### src/rtl/alu_add.sv
// Registered two's-complement adder built on a two-level 4-bit carry-lookahead core.
// Optional macro ALU_ADD_SAT_EN clamps rd on signed overflow instead of wrapping.
module alu_add #(
    parameter int WIDTH = 32
) (
    input  logic             clk,
    input  logic             reset,
    input  logic [WIDTH-1:0] rs1,
    input  logic [WIDTH-1:0] rs2,
    output logic [WIDTH-1:0] rd,
    output logic             carry,
    output logic             overflow,
    output logic             zero,
    output logic             negative
);

    localparam int NB = WIDTH / 4;

    logic [WIDTH-1:0] g_s;
    logic [WIDTH-1:0] p_s;
    logic [WIDTH-1:0] sum_s;
    logic [NB-1:0]    grp_g_s;
    logic [NB-1:0]    grp_p_s;
    logic [NB:0]      blk_c_s;
    logic [WIDTH-1:0] res_s;
    logic             ovf_s;

    logic [WIDTH-1:0] rd_r;
    logic             carry_r;
    logic             overflow_r;
    logic             zero_r;
    logic             negative_r;

    // Carry into block k expressed purely from group generate/propagate, carry-in of block 0 is 0.
    function automatic logic lookahead_carry(input logic [NB-1:0] gg, input logic [NB-1:0] gp,
                                             input int k);
        logic c;
        c = 1'b0;
        for (int j = 0; j < NB; j++) begin
            if (j < k) begin
                c = gg[j] | (gp[j] & c);
            end else begin
                c = c;
            end
        end
        return c;
    endfunction

    assign g_s = rs1 & rs2;
    assign p_s = rs1 ^ rs2;

    genvar b;
    generate
        for (b = 0; b < NB; b++) begin : g_blk
            logic [3:0] bg_s;
            logic [3:0] bp_s;
            logic [3:0] bc_s;
            assign bg_s = g_s[4*b +: 4];
            assign bp_s = p_s[4*b +: 4];
            assign bc_s[0] = blk_c_s[b];
            assign bc_s[1] = bg_s[0] | (bp_s[0] & bc_s[0]);
            assign bc_s[2] = bg_s[1] | (bp_s[1] & bg_s[0]) | (bp_s[1] & bp_s[0] & bc_s[0]);
            assign bc_s[3] = bg_s[2] | (bp_s[2] & bg_s[1]) | (bp_s[2] & bp_s[1] & bg_s[0])
                           | (bp_s[2] & bp_s[1] & bp_s[0] & bc_s[0]);
            assign grp_g_s[b] = bg_s[3] | (bp_s[3] & bg_s[2]) | (bp_s[3] & bp_s[2] & bg_s[1])
                              | (bp_s[3] & bp_s[2] & bp_s[1] & bg_s[0]);
            assign grp_p_s[b] = &bp_s;
            assign sum_s[4*b +: 4] = bp_s ^ bc_s;
        end
    endgenerate

    // Second-level lookahead: block carry-ins plus final carry-out in blk_c_s[NB].
    always_comb begin
        blk_c_s = '0;
        for (int k = 0; k <= NB; k++) begin
            blk_c_s[k] = lookahead_carry(grp_g_s, grp_p_s, k);
        end
    end

    assign ovf_s = (rs1[WIDTH-1] == rs2[WIDTH-1]) && (sum_s[WIDTH-1] != rs1[WIDTH-1]);

    // Result selection: clamp toward the operands' sign on overflow when saturation is built in.
    always_comb begin
        res_s = sum_s;
`ifdef ALU_ADD_SAT_EN
        if (ovf_s) begin
            res_s = rs1[WIDTH-1] ? {1'b1, {(WIDTH-1){1'b0}}} : {1'b0, {(WIDTH-1){1'b1}}};
        end else begin
            res_s = sum_s;
        end
`endif
    end

    // Result and flag registers; flags read 0 under reset since no result is valid yet.
    always_ff @(posedge clk or negedge reset) begin
        if (!reset) begin
            rd_r       <= '0;
            carry_r    <= 1'b0;
            overflow_r <= 1'b0;
            zero_r     <= 1'b0;
            negative_r <= 1'b0;
        end else begin
            rd_r       <= res_s;
            carry_r    <= blk_c_s[NB];
            overflow_r <= ovf_s;
            zero_r     <= (res_s == '0);
            negative_r <= res_s[WIDTH-1];
        end
    end

    assign rd       = rd_r;
    assign carry    = carry_r;
    assign overflow = overflow_r;
    assign zero     = zero_r;
    assign negative = negative_r;

endmodule

### config.mk
export PLATFORM = ihp-sg13g2
export DESIGN_NAME = alu_add
export DESIGN_NICKNAME = d
export VERILOG_FILES = /design/src/rtl/alu_add.sv
export SDC_FILE = /design/constraint.sdc
export NUM_CORES = 1
export LEC_CHECK = 0
export BUFFER_PORTS_ARGS = -buffer_cell sg13g2_buf_2
export CORE_MARGIN = 17
export CORE_UTILIZATION = 49
export CTS_BUF_LIST = sg13g2_buf_8
export DETAILED_ROUTE_END_ITERATION = 10
export GPL_ROUTABILITY_DRIVEN = 0
export PLACE_DENSITY_LB_ADDON = 0.2
export SKIP_LAST_GASP = 1
export SLEW_MARGIN = 20
export SYNTH_ARGS = -nofsm -noshare
export SYNTH_HDL_FRONTEND = slang
export SYNTH_SLANG_ARGS = --single-unit
### constraint.sdc
create_clock -name clk -period 2.29 [get_ports clk]
set_input_delay 0.458 -clock clk [delete_from_list [all_inputs] [get_ports clk]]
set_output_delay 0.458 -clock clk [all_outputs]
set_load 0.01 [all_outputs]
# ---- Yosys cells after proc, flatten, opt, wreduce, memory -nomap -nowiden
# Cells that the tools add are included.
dict set report word_totals {
  ff_bits 36
  in_bits 66
  output_inout_bits 36
  word_cells 216
}
dict set report op_classes {
  n_eq_ne 2
  bitwise 200
  n_reduce_logical 9
}
# cell count
set ops {}
lappend ops {{$and A1 B1 Y1} 114}
lappend ops {{$or A1 B1 Y1} 76}
lappend ops {{$and A32 B32 Y32} 1}
lappend ops {{$logic_not A32 Y1} 1}
lappend ops {{$xor A32 B32 Y32} 1}
lappend ops {{$xor A4 B4 Y4} 8}
lappend ops {{$reduce_and A4 Y1} 7}
lappend ops {{$eq A1 B1 Y1} 1}
lappend ops {{$logic_and A1 B1 Y1} 1}
lappend ops {{$ne A1 B1 Y1} 1}

# ---- Depth between registers and ports, before layout
# Gate-level depths: netlist of run 1.
dict set report logic_depth {
  ltp_word 22
  ltp_mapped 14
}

# ---- Worst setup path after synthesis of run 1
# OpenSTA, ideal clock, no wires.
dict set report synth_timing {
  kind {input port to flip-flop}
  from {input rs1[6]}
  to {register zero_r (netlist: zero)}
  t_arrival_ns 2.260
  required_ns 2.156
  path_slack_ns -0.104
  stages 12
  n_path_buf 0
  cell_sequence {xnor2_1 > or3_1 > or4_1 > and3_1 > nor3_2 > o21ai_1 > or3_1 > a221oi_1 > nand4_1 > or4_1 > or4_1 > nor4_2}
}
dict set report synth_via {
  elab_chain_cells 20
  word_cells_on_any_way 75
  classes_between {73 x bitwise; 2 x reduce/logical}
}
# item line
set synth_rtl {}
lappend synth_rtl {{from (decl)} 8} ;# input logic [WIDTH-1:0] rs1,
lappend synth_rtl {{$and A32 B32 Y32 or $xor A32 B32 Y32 (tied branches)} {49, 50}}
lappend synth_rtl {{$and A1 B1 Y1 (on tied branches)} {65, 66}}
lappend synth_rtl {{$or A1 B1 Y1 (tied with other cells)} 65} ;# assign grp_g_s[b] = bg_s[3] | (bp_s[3] & bg_s[2]) | (bp_s[3] & bp_s[2] & bg_s[1])
lappend synth_rtl {{$or A1 B1 Y1 or $and A1 B1 Y1 (tied branches)} {65, 66}}
lappend synth_rtl {{$or A1 B1 Y1} 66} ;# | (bp_s[3] & bp_s[2] & bp_s[1] & bg_s[0]);
lappend synth_rtl {{$or A1 B1 Y1} 41} ;# c = gg[j] | (gp[j] & c);
lappend synth_rtl {{$and A1 B1 Y1} 41}
lappend synth_rtl {{$or A1 B1 Y1} 41}
lappend synth_rtl {{(+4 left out)} --}
lappend synth_rtl {{$and A1 B1 Y1} 41}
lappend synth_rtl {{$or A1 B1 Y1} 41}
lappend synth_rtl {{$and A1 B1 Y1} 41}
lappend synth_rtl {{$or A1 B1 Y1} 41}
lappend synth_rtl {{$and A1 B1 Y1 (on tied branches)} {61, 62, 64}}
lappend synth_rtl {{$or A1 B1 Y1 (on tied branches)} {61, 62, 64}}
lappend synth_rtl {{$xor A4 B4 Y4} 68} ;# assign sum_s[4*b +: 4] = bp_s ^ bc_s;
lappend synth_rtl {{$logic_not A32 Y1 (*)} 106} ;# zero_r <= (res_s == '0);
lappend synth_rtl {{to (signal assigned)} 106}
lappend synth_rtl {{to (decl)} 31} ;# logic zero_r;
# Every way passes the cells marked *; elsewhere a longest branch is shown, timed or not.

# ---- Final worst setup path of run 1
dict set report layout_timing {
  from {input rs2[6]}
  to {register zero_r (netlist: zero)}
}
dict set report layout_via {
  word_cells_on_any_way 75
  classes_between {73 x bitwise; 2 x reduce/logical}
}
# item line
set layout_lines {}
lappend layout_lines {{from (decl)} 9} ;# input logic [WIDTH-1:0] rs2,
lappend layout_lines {{$and A32 B32 Y32 or $xor A32 B32 Y32 (tied branches)} {49, 50}}
lappend layout_lines {{$and A1 B1 Y1 (on tied branches)} {65, 66}}
lappend layout_lines {{$or A1 B1 Y1 (tied with other cells)} 65}
lappend layout_lines {{$or A1 B1 Y1 or $and A1 B1 Y1 (tied branches)} {65, 66}}
lappend layout_lines {{$or A1 B1 Y1} 66}
lappend layout_lines {{$or A1 B1 Y1 (*)} 41}
lappend layout_lines {{$and A1 B1 Y1 (*)} 61} ;# assign bc_s[1] = bg_s[0] | (bp_s[0] & bc_s[0]);
lappend layout_lines {{$or A1 B1 Y1 (*)} 61}
lappend layout_lines {{$xor A4 B4 Y4 (*)} 68}
lappend layout_lines {{named net res_s[9]} 25} ;# logic [WIDTH-1:0] res_s;
lappend layout_lines {{$logic_not A32 Y1 (*)} 106}
# The timed path passes the listed nets; every way through them passes the cells marked *.

==> key figures, run 1 <==
STA
  • Final Slew Violations: 0
  • RSZ-0062 raised after global routing: true
  • Max_slew headroom: 88.97%
  • # setup viols final: 3
  • Tightest Pin Transition: 0.2766 ns
  • Fmax: roughly 400 MHz
  • Hold WS: between 0.4 and 0.5 ns
  • Final Critical Period: approximately 2.5 ns
  • Part of the cycle the worst path needs: 110.3%
  • Worst setup margin: -0.2354 ns
  • Final Hold Vio Count: 0
  • Max-fanout violation count: 0

Cells and area
  • Share of cells above drive strength 1: between 20% and 30%
  • Non-Filler Instances: ~590
  • FILL cells: 465
  • Register area: around 1700 um^2
  • ANT cells: 0
  • Fin nets: about 650
  • Finished Cell Area: 7140 um^2
  • P&R area growth vs syn: 43.88%
  • Multi-input gate area: 3123 um^2

Routing
  • Routed wl Metal4: between 700 and 800 um
  • Post-route DRC: 0
  • Total number of vias: 3310
  • WL/cell: 21.75 um
  • Pre-antenna DRT Iters: 4
  • Initial DRC Count: 329
  • Post-Route WL: 12850 um
  • DRT Metal2 WL: 7109 um
  • Via density: roughly 5.6
  • Metal3 routed WL: 4998 um
  • Final antenna-violating net count: 0

Logic synthesis
  • Post-Synthesis Cells: 356
  • Sequential area share after synthesis: 34.55%
  • Yosys cell types: 28
  • FF+latch count, synth: 35
  • Synth Cell Area: roughly 5000 um^2
  • Post-Syn Nets: 422
  • YS warnings: 1
  • Mean Syn Cell Area: 13.94 um^2

Floorplan
  • Die Height: 134.6 um
  • Num ports: 102
  • Placeable Area: 9859 um^2
  • Row count: 26
  • Die X: 134.6 um
  • Tapcell count: 0
  • Initial Util: 50.33%
  • Die footprint: 18130 um^2

GRT
  • Vias in the first global route: 3155
  • Initial antenna violation count: 0
  • GRT Total Usage: 9.127%
  • Gr ovfl total: 0
  • Largest net degree at the start of global routing: 9
  • First-pass GRT wire length: 19040 um

CTS
  • Clk sinks: 35
  • Clock edge transition at the registers on the reported setup and hold paths: 0.03 ns
  • CTS H-tree lvls: 3
  • CTS tree: done
  • Cts bufs inserted: 9
  • CTS root buf: buf_8
  • Max clock buf depth: 2

Place
  • Area after DPL: 6586 um^2
  • HPWL Detailed: 9834 um
  • Placed cells: 553
  • Worst slack, placed: -0.2912 ns
  • IO buf count: 101

Setup path
  • Critical path startpoint category: input port
  • Crit path required time: 2.32 ns
  • CP max FO: 3
  • Critical Path End Type: register
  • Crit Path Category: in -> reg
  • WP data arrival: 2.56 ns

Power and ir drop
  • Internal power: 1.526 mW
  • Sequential power share: 49.1%
  • Pwr per Cell Area: 282.7 nW/um^2
  • Comb pwr share: 28.1%
  • Worst vdd ir: 4594 uV
  • Leak: 220.7 nW
  • Switch Pwr: 492.1 uW
  • Clock power frac: 22.9%
  • Sw Share: 24.38%

Outcome
  • Status: complete, but fails checks
  • Violated checks: setup timing

Job
  • Max Cap Violations: 0

Min path
  • Hold Path Class: in -> reg
cell families (layout without fill, tap and decap cells):
logic type                count (synthesis)  count (layout)  share of synthesized area [%]
xor gates and xnor gates                 56              56                          16.38
AOI/OAI and AO/OA                        85              85                          17.80
buffers and inverters                    31             266                          3.656
DFF                                      35              35                          34.55
muxes                                     1               1                         0.3656
and+or+nand+nor                         148             148                          27.24
cells in the final DEF (no fill, tap or decap), types with 2 or more instances in the layout:
master | Yosys | layout
buf_8 | 0 | 9
nand2_1 | 39 | 39
nand4_1 | 3 | 3
and3_1 | 6 | 5
nor4_2 | 2 | 4
xnor2_1 | 37 | 37
dfrbpq_1 | 35 | 35
nor2_2 | 0 | 2
nor3_1 | 12 | 10
a22oi_1 | 6 | 6
nor2b_1 | 3 | 3
or4_1 | 6 | 6
or3_1 | 3 | 3
buf_1 | 5 | 116
a21o_1 | 7 | 7
nand3_1 | 11 | 11
a21oi_2 | 0 | 2
nand3b_1 | 3 | 3
a21oi_1 | 20 | 18
xor2_1 | 19 | 19
or2_1 | 7 | 7
and2_1 | 11 | 10
buf_16 | 0 | 2
a221oi_1 | 14 | 14
o21ai_1 | 38 | 38
inv_1 | 25 | 30
nor3_2 | 2 | 4
buf_2 | 1 | 108
nor2_1 | 31 | 29
nor4_1 | 8 | 6
power groups by stage:
| stage | Combinational, mW | Clock, mW | Sequential, mW |
|---|---|---|---|
| 2_1_floorplan | 0.226 | 0 | 1.02 |
| 3_3_place_gp | 0.513 | 0 | 0.993 |
| 3_5_place_dp | 0.526 | 0 | 0.994 |
| 4_1_cts | 0.547 | 0.467 | 0.989 |
| 5_1_grt | 0.622 | 0.496 | 0.997 |
| 6_report | 0.567 | 0.462 | 0.990 |
repair_timing:
| action | CTS | global route |
|---|---|---|
| hold buffers | 0 | 0 |
| endpoints found under the hold margin | 0 | 0 |
| setup buffers | 21 | 5 |
| pin swaps | 17 | 20 |
| setup endpoints to repair | 3 | 6 |
| resized for setup | 9 | 10 |
worst max-delay path, cell delays in order:
cell and delay, ns:
buf_16 0.06, xnor2_1 0.10, buf_1 0.08, or3_1 0.14, or4_1 0.25, and2_2 0.13
buf_2 0.08, a21oi_1 0.13, xnor2_1 0.11, or4_1 0.22, nor4_2 0.13, nand4_1 0.14
or4_1 0.21, or4_1 0.23, nor4_2 0.09
sequential cells by signal (all words and copies together), names as in the netlist:
name / cells
carry: 1
zero: 1
negative: 1
overflow: 1
rd: 31
path summary, 6_finish.rpt:
path	start	end	slack [ns]	depth (start not counted)
setup / recovery	rs2[6]	zero	-0.24	15
hold / removal	rs2[31]	carry	0.50	3
max in group asynchronous	reset	rd[30]	1.22	3
min in group asynchronous	reset	rd[14]	0.52	1
area by class of cell:
cell class | instances | area share, %
clock buffer | 9 | 2.973
clock inverter | 5 | 0.3812
timing repair buffer | 227 | 26.99
multi-input combinational | 290 | 43.74
inverter | 25 | 1.906
sequential | 35 | 24.02
through the flow:
step | utilization (%) | TNS [ns] | power [mW]
after floorplan | - | -0.04117 | 1.242
after global placement | 66.80 | -0.5844 | 1.506
after detailed placement | 66.80 | -0.9191 | 1.521
after CTS | 71.31 | -0.08921 | 2.004
after global routing | 72.41 | -0.8098 | 2.115
final | 72.41 | -0.2705 | 2.019
cell usage after synthesis (all sizes together):
library cell	n	area, um^2
nor3	14	141.5
nor2	31	225.0
xnor2	37	537.1
nor4	10	130.6
or4	6	87.09
nand3b	3	38.10
and2	11	99.79
o21ai	38	344.7
nand2	39	283.0
inv	25	136.1
nand3	11	99.79
buf	6	45.36
dfrbpq	35	1715
nand2b	1	9.072
nand4	3	32.66
a22oi	6	65.09
a21oi	20	181.4
or2	7	63.50
nor2b	3	27.22
or3	3	38.10
a21o	7	88.91
xor2	19	275.8
and3	6	76.20
a221oi	14	203.2
mux2	1	18.14
per-layer routing:
layer / track usage, % / share of wire [%] / vias up
Metal1: - / - / 1745
Metal2: 25.27 / 55 / 1448
Metal3: 12.51 / 39 / 117
Metal4: 0.2857 / 5.8 / 0
Metal5: 0 / 0 / -
No activity file was read; power rests on OpenSTA's default activity.
==> run 2, diff against run 1 <==
- CORE_UTILIZATION: 49 -> 38
==> key figures, run 2 (synthesis results as in run 1) <==
GRT
  • Vias in the first global route: 3196 (+1.3%)
  • First-pass GRT wire length: 18680 um (-1.9%)
  • GRT Total Usage: 7.292% (-1.8 points)
  • Initial antenna violation count: 0 (unchanged)
  • Gr ovfl total: 0 (unchanged)
  • Largest net degree at the start of global routing: 9 (unchanged)

Place
  • IO buf count: 101 (unchanged)
  • Area after DPL: 6628 um^2 (+0.63%)
  • Worst slack, placed: -0.2941 ns (-0.002931 ns)
  • Placed cells: 556 (+0.54%)
  • HPWL Detailed: 10010 um (+1.8%)

Routing
  • WL/cell: 20.72 um (-4.7%)
  • Initial DRC Count: 167 (-49%)
  • Post-route DRC: 0 (unchanged)
  • Final antenna-violating net count: 0 (unchanged)
  • Total number of vias: 3085 (-6.8%)
  • Pre-antenna DRT Iters: 4 (unchanged)
  • Post-Route WL: 12140 um (-5.5%)
  • Via density: 5.265 (-6.0%)

Setup path
  • Critical path startpoint category: input port
  • CP max FO: 4 (+1)
  • Crit Path Category: in -> reg
  • Crit path required time: 2.32 ns (about the same)
  • WP data arrival: 2.45 ns (-0.11 ns)
  • Critical Path End Type: register

Power and ir drop
  • Internal power: 1.534 mW (+0.53%)
  • Power, Total: 2.015 mW (-0.17%)
  • Switch Pwr: 480.4 uW (-2.4%)
  • Sw Share: 23.84% (-0.54 points)
  • Clock power frac: 22.8% (about the same)
  • Comb pwr share: 28.2% (about the same)
  • Sequential power share: 49.0% (about the same)
  • Leak: 365.7 nW (+66%)
  • Worst vdd ir: 5103 uV (+11%)
  • Pwr per Cell Area: 279.5 nW/um^2 (-1.1%)

Min path
  • Min-Delay Endpoint: carry
  • Hold path cells: 3 (unchanged)
  • Worst Min Path Start: rs2[31]
  • Hold Path Class: in -> reg

Floorplan
  • Row count: 29 (+12%)
  • Initial Util: 39.79% (-11 points)
  • Die Height: 148.3 um (+10%)
  • Die footprint: 21990 um^2 (+21%)
  • Num ports: 102 (unchanged)
  • Placeable Area: 12470 um^2 (+26%)
  • Tapcell count: 0 (unchanged)
  • Die X: 148.3 um (+10%)

Cells and area
  • Finished Cell Area: 7209 um^2 (+0.97%)
  • P&R area growth vs syn: 45.27%
  • Share of cells above drive strength 1: 23.55% (+0.88 points)
  • Final core occ: 57.81% (-15 points)
  • Non-Filler Instances: 586 (-0.85%)
  • Number of flip-flops in the largest register: 31 (unchanged)
  • ANT cells: 0 (unchanged)
  • Fin nets: 649 (-0.76%)
  • Most frequent cells in the layout: 107 x buf_2, 107 x buf_1, 38 x o21ai_1, 38 x nand2_1, 37 x xnor2_1

CTS
  • Hold-fix buffers at CTS: 0 (unchanged)
  • Clock edge transition at the registers on the reported setup and hold paths: 0.03 ns (about the same)
  • CTS root buf: buf_8
  • Max clock buf depth: 2 (unchanged)
  • Clk sinks: 35 (unchanged)
  • Cts bufs inserted: 9 (unchanged)
  • CTS H-tree lvls: 3 (unchanged)
  • CTS tree: done

STA
  • Final Slew Violations: 0 (unchanged)
  • Part of the cycle the worst path needs: 105.4% (-4.9 points)
  • Worst setup margin: -0.1237 ns (+0.1117 ns)
  • Setup TNS: -0.1237 ns (+0.1467 ns)
  • Final Critical Period: 2.414 ns (-0.1117 ns)
  • Fmax: 414.3 MHz (+4.6%)
  • Hold WS: 0.4871 ns (-0.008915 ns)
  • Max_slew headroom: 90.51% (+1.5 points)
  • Final Hold Vio Count: 0 (unchanged)
  • Tightest Pin Transition: 0.2379 ns (-0.03867 ns)
  • RSZ-0062 raised after global routing: true
  • Max-fanout violation count: 0 (unchanged)
  • # setup viols final: 1 (-2)

Job
  • Max Cap Violations: 0 (unchanged)

Outcome
  • Status: complete, but fails checks
  • Violated checks: setup timing
-- run 2: cell types whose count changed in the layout (fill, tap and decap cells not counted), moves of 2 or more --
cell / change
buf_8: +6
nor4_1: -3
nor2_2: -2
nor4_2: +3
buf_1: -9
nor2_1: +2
-- run 2: power groups by stage --
stage	combinational (mW)	clock [mW]	sequential, mW
floorplan	0.226	0	1.02
CTS	0.546	0.468	0.990
finish	0.568	0.459	0.988
global placement	0.528	0	0.995
global route	0.631	0.497	0.994
detailed placement	0.538	0	0.995
-- run 2: critical path, cell delays in order --
cell	delay, ns
buf_16	0.06
xnor2_1	0.11
or3_1	0.17
or4_1	0.24
buf_1	0.09
and3_2	0.11
nor3_2	0.12
o21ai_1	0.13
or3_1	0.16
a221oi_1	0.16
nand4_1	0.15
or4_1	0.21
or4_1	0.17
nor4_2	0.11
-- run 2: timing repair --
| item | CTS | global route |
|---|---|---|
| gates cloned | 0 | 0 |
| endpoints found under the hold margin | 0 | 0 |
| setup buffers | 7 | 9 |
| setup endpoints to repair | 4 | 5 |
| pin swaps | 6 | 16 |
| resized for setup | 2 | 20 |
-- run 2: cell type report --
cell class	instances	area (um^2)
Multi-Input combinational cell	290	3139
Sequential cell	35	1715
Clock inverter	5	27.22
Clock buffer	9	212.3
Fill cell	745	5262
Timing Repair Buffer	222	1980
Inverter	25	136.1
-- run 2: worst max path at each step --
stage	slack (ns)	cells past startpoint	end	start
final	-0.12	14	zero	rs2[6]
after floorplan	-0.04	12	zero	rs2[6]
after global placement	-0.25	13	zero	rs2[0]
after global routing	-0.30	16	zero	rs2[6]
after detailed placement	-0.29	13	zero	rs2[0]
after CTS	-0.09	16	zero	rs2[6]
-- run 2: per-layer routing --
layer / global-route usage [%] / wire length (um)
Metal4: 0 / 123
Metal2: 19.28 / 7047
Metal3: 10.86 / 4971
Metal5: 0 / 0
==> run 3, diff against run 2 <==
- ABC_CLOCK_PERIOD_IN_PS: unset -> 2900
- clock period: 2.29 -> 2.9 ns (I/O delays scaled with it)
==> key figures, run 3 (synthesis results as in run 1) <==
Outcome
  • Status: complete, no violations

CTS
  • Hold-fix buffers at CTS: 0 (unchanged)
  • CTS tree: done
  • Max clock buf depth: 2 (unchanged)
  • CTS root buf: buf_8
  • Cts bufs inserted: 9 (unchanged)
  • Clk sinks: 35 (unchanged)
  • Clock edge transition at the registers on the reported setup and hold paths: 0.03 ns (about the same)
  • CTS H-tree lvls: 3 (unchanged)
  • Resize count post-CTS: 0 (-2)
  • Post-CTS Repair Setup Buffers: 0 (-7)

Routing
  • WL/cell: 23.06 um (+11%)
  • Final antenna-violating net count: 0 (unchanged)
  • Total number of vias: 2753 (-11%)
  • Initial DRC Count: 144 (-14%)
  • Via density: 5.771 (+9.6%)
  • Post-Route WL: 11000 um (-9.4%)
  • Pre-antenna DRT Iters: 4 (unchanged)
  • Post-route DRC: 0 (unchanged)

Power and ir drop
  • Comb pwr share: 24.6% (-3.6 points)
  • Worst vdd ir: 5465 uV (+7.1%)
  • Sequential power share: 51.4% (+2.4 points)
  • Leak: 422.7 nW (+16%)
  • Pwr per Cell Area: 246.7 nW/um^2 (-12%)
  • Internal power: 1.161 mW (-24%)
  • Clock power frac: 24.0% (+1.2 points)
  • Sw Share: 23.59% (-0.25 points)
  • Switch Pwr: 358.4 uW (-25%)

Min path
  • Hold Path Class: in -> reg
  • Min-Delay Endpoint: rd[0]
  • Worst Min Path Start: rs2[0]
  • Hold path cells: 2 (-1)

GRT
  • First-pass GRT wire length: 17350 um (-7.1%)
  • Largest net degree at the start of global routing: 9 (unchanged)
  • Initial antenna violation count: 0 (unchanged)
  • GRT Total Usage: 6.830% (-0.46 points)
  • Vias in the first global route: 2818 (-12%)
  • Gr ovfl total: 0 (unchanged)

Cells and area
  • Fin nets: 540 (-17%)
  • Most common cell after layout, fill and taps aside: buf_2
  • Share of cells above drive strength 1: 23.90% (+0.35 points)
  • ANT cells: 0 (unchanged)
  • Most frequent cells in the layout: 101 x buf_2, 39 x nand2_1, 38 x o21ai_1, 37 x xnor2_1, 35 x dfrbpq_1
  • Final core occ: 49.40% (-8.4 points)
  • Number of flip-flops in the largest register: 31 (unchanged)
  • P&R area growth vs syn: 24.13%

Place
  • HPWL Detailed: 9398 um (-6.1%)
  • Worst slack, placed: 0.05519 ns (+0.3493 ns)
  • IO buf count: 101 (unchanged)

STA
  • # setup viols final: 0 (-1)
  • Part of the cycle the worst path needs: 91.81%
  • Max-fanout violation count: 0 (unchanged)
  • Fmax: around 380 MHz
  • Tightest Pin Transition: 0.2879 ns (+0.04997 ns)
  • Final Slew Violations: 0 (unchanged)
  • Final Critical Period: roughly 2.7 ns
  • RSZ-0062 raised after global routing: false
  • Setup TNS: 0 ns (+0.1237 ns)
  • Final Hold Vio Count: 0 (unchanged)
  • Worst setup margin: 0.2376 ns (+0.3613 ns)
  • Max_slew headroom: 88.52% (-2.0 points)

Setup path
  • Crit Path Category: in -> reg
  • Crit path required time: 2.93 ns (+0.61 ns)
  • Critical path startpoint category: input port
  • CP max FO: 5 (+1)
  • Critical Path End Type: register
  • WP data arrival: 2.69 ns (+0.24 ns)

Floorplan
  • Row count: 29 (unchanged)
  • Placeable Area: 12470 um^2 (unchanged)
  • Die X: 148.3 um (unchanged)
  • Tapcell count: 0 (unchanged)
  • Initial Util: 39.79% (unchanged)
  • Num ports: 102 (unchanged)
  • Die Height: 148.3 um (unchanged)
  • Die footprint: 21990 um^2 (unchanged)

Job
  • Max Cap Violations: 0 (unchanged)
## run 3: metal layers
| layer | vias to the layer above | global-route usage [%] | wire [um] |
|---|---|---|---|
| Metal1 | 1510 | - | - |
| Metal2 | 1201 | 17.56 | 6075 |
| Metal3 | 42 | 10.55 | 4807 |
| Metal4 | 0 | 0 | 115 |
| Metal5 | - | 0 | 0 |
## run 3: per-stage QoR
step	total power, mW	cell area (um^2)	std cells	hold slack [ns]
final	1.520	6160	477	0.5814
after global routing	1.597	6160	477	0.5771
after CTS	1.533	6160	477	0.5688
after detailed placement	1.166	5920	463	0.7487
after global placement	1.159	5920	463	0.7490
after floorplan	0.9811	4962	356	0.6532
## run 3: final cells by class
class	count	area [um^2]
fillers	772	6310
clock inverters	5	27.22
inverters	25	136.1
multi-input cells	290	3066
flip-flops and latches	35	1715
clock buffers	9	212.3
repair buffers	113	1003
## run 3: how the worst max path moves through the flow
| stage | startpoint | endpoint | slack (ns) |
|---|---|---|---|
| 6_report | rs1[5] | zero | 0.24 |
| 5_1_grt | rs1[5] | zero | 0.07 |
| 4_1_cts | rs1[5] | zero | 0.22 |
| 3_5_place_dp | rs1[5] | zero | 0.06 |
| 3_3_place_gp | rs1[5] | zero | 0.16 |
| 2_1_floorplan | rs1[6] | zero | 0.38 |
## run 3: worst max-delay path: stages
cell and delay, ns:
buf_2 0.08, xnor2_1 0.15, or3_1 0.18, or4_1 0.28, and3_1 0.13, nor4_1 0.24, nor4_2 0.12, or3_1 0.17
a221oi_1 0.16, nand4_1 0.14, or4_1 0.18, or4_1 0.18, nor4_2 0.11
## run 3: power by group through the flow
stage / sequential (mW) / clock (mW) / combinational, mW
3_3_place_gp: 0.786 / 0 / 0.373
5_1_grt: 0.788 / 0.391 / 0.418
4_1_cts: 0.782 / 0.371 / 0.380
2_1_floorplan: 0.803 / 0 / 0.179
6_report: 0.781 / 0.365 / 0.374
3_5_place_dp: 0.787 / 0 / 0.379
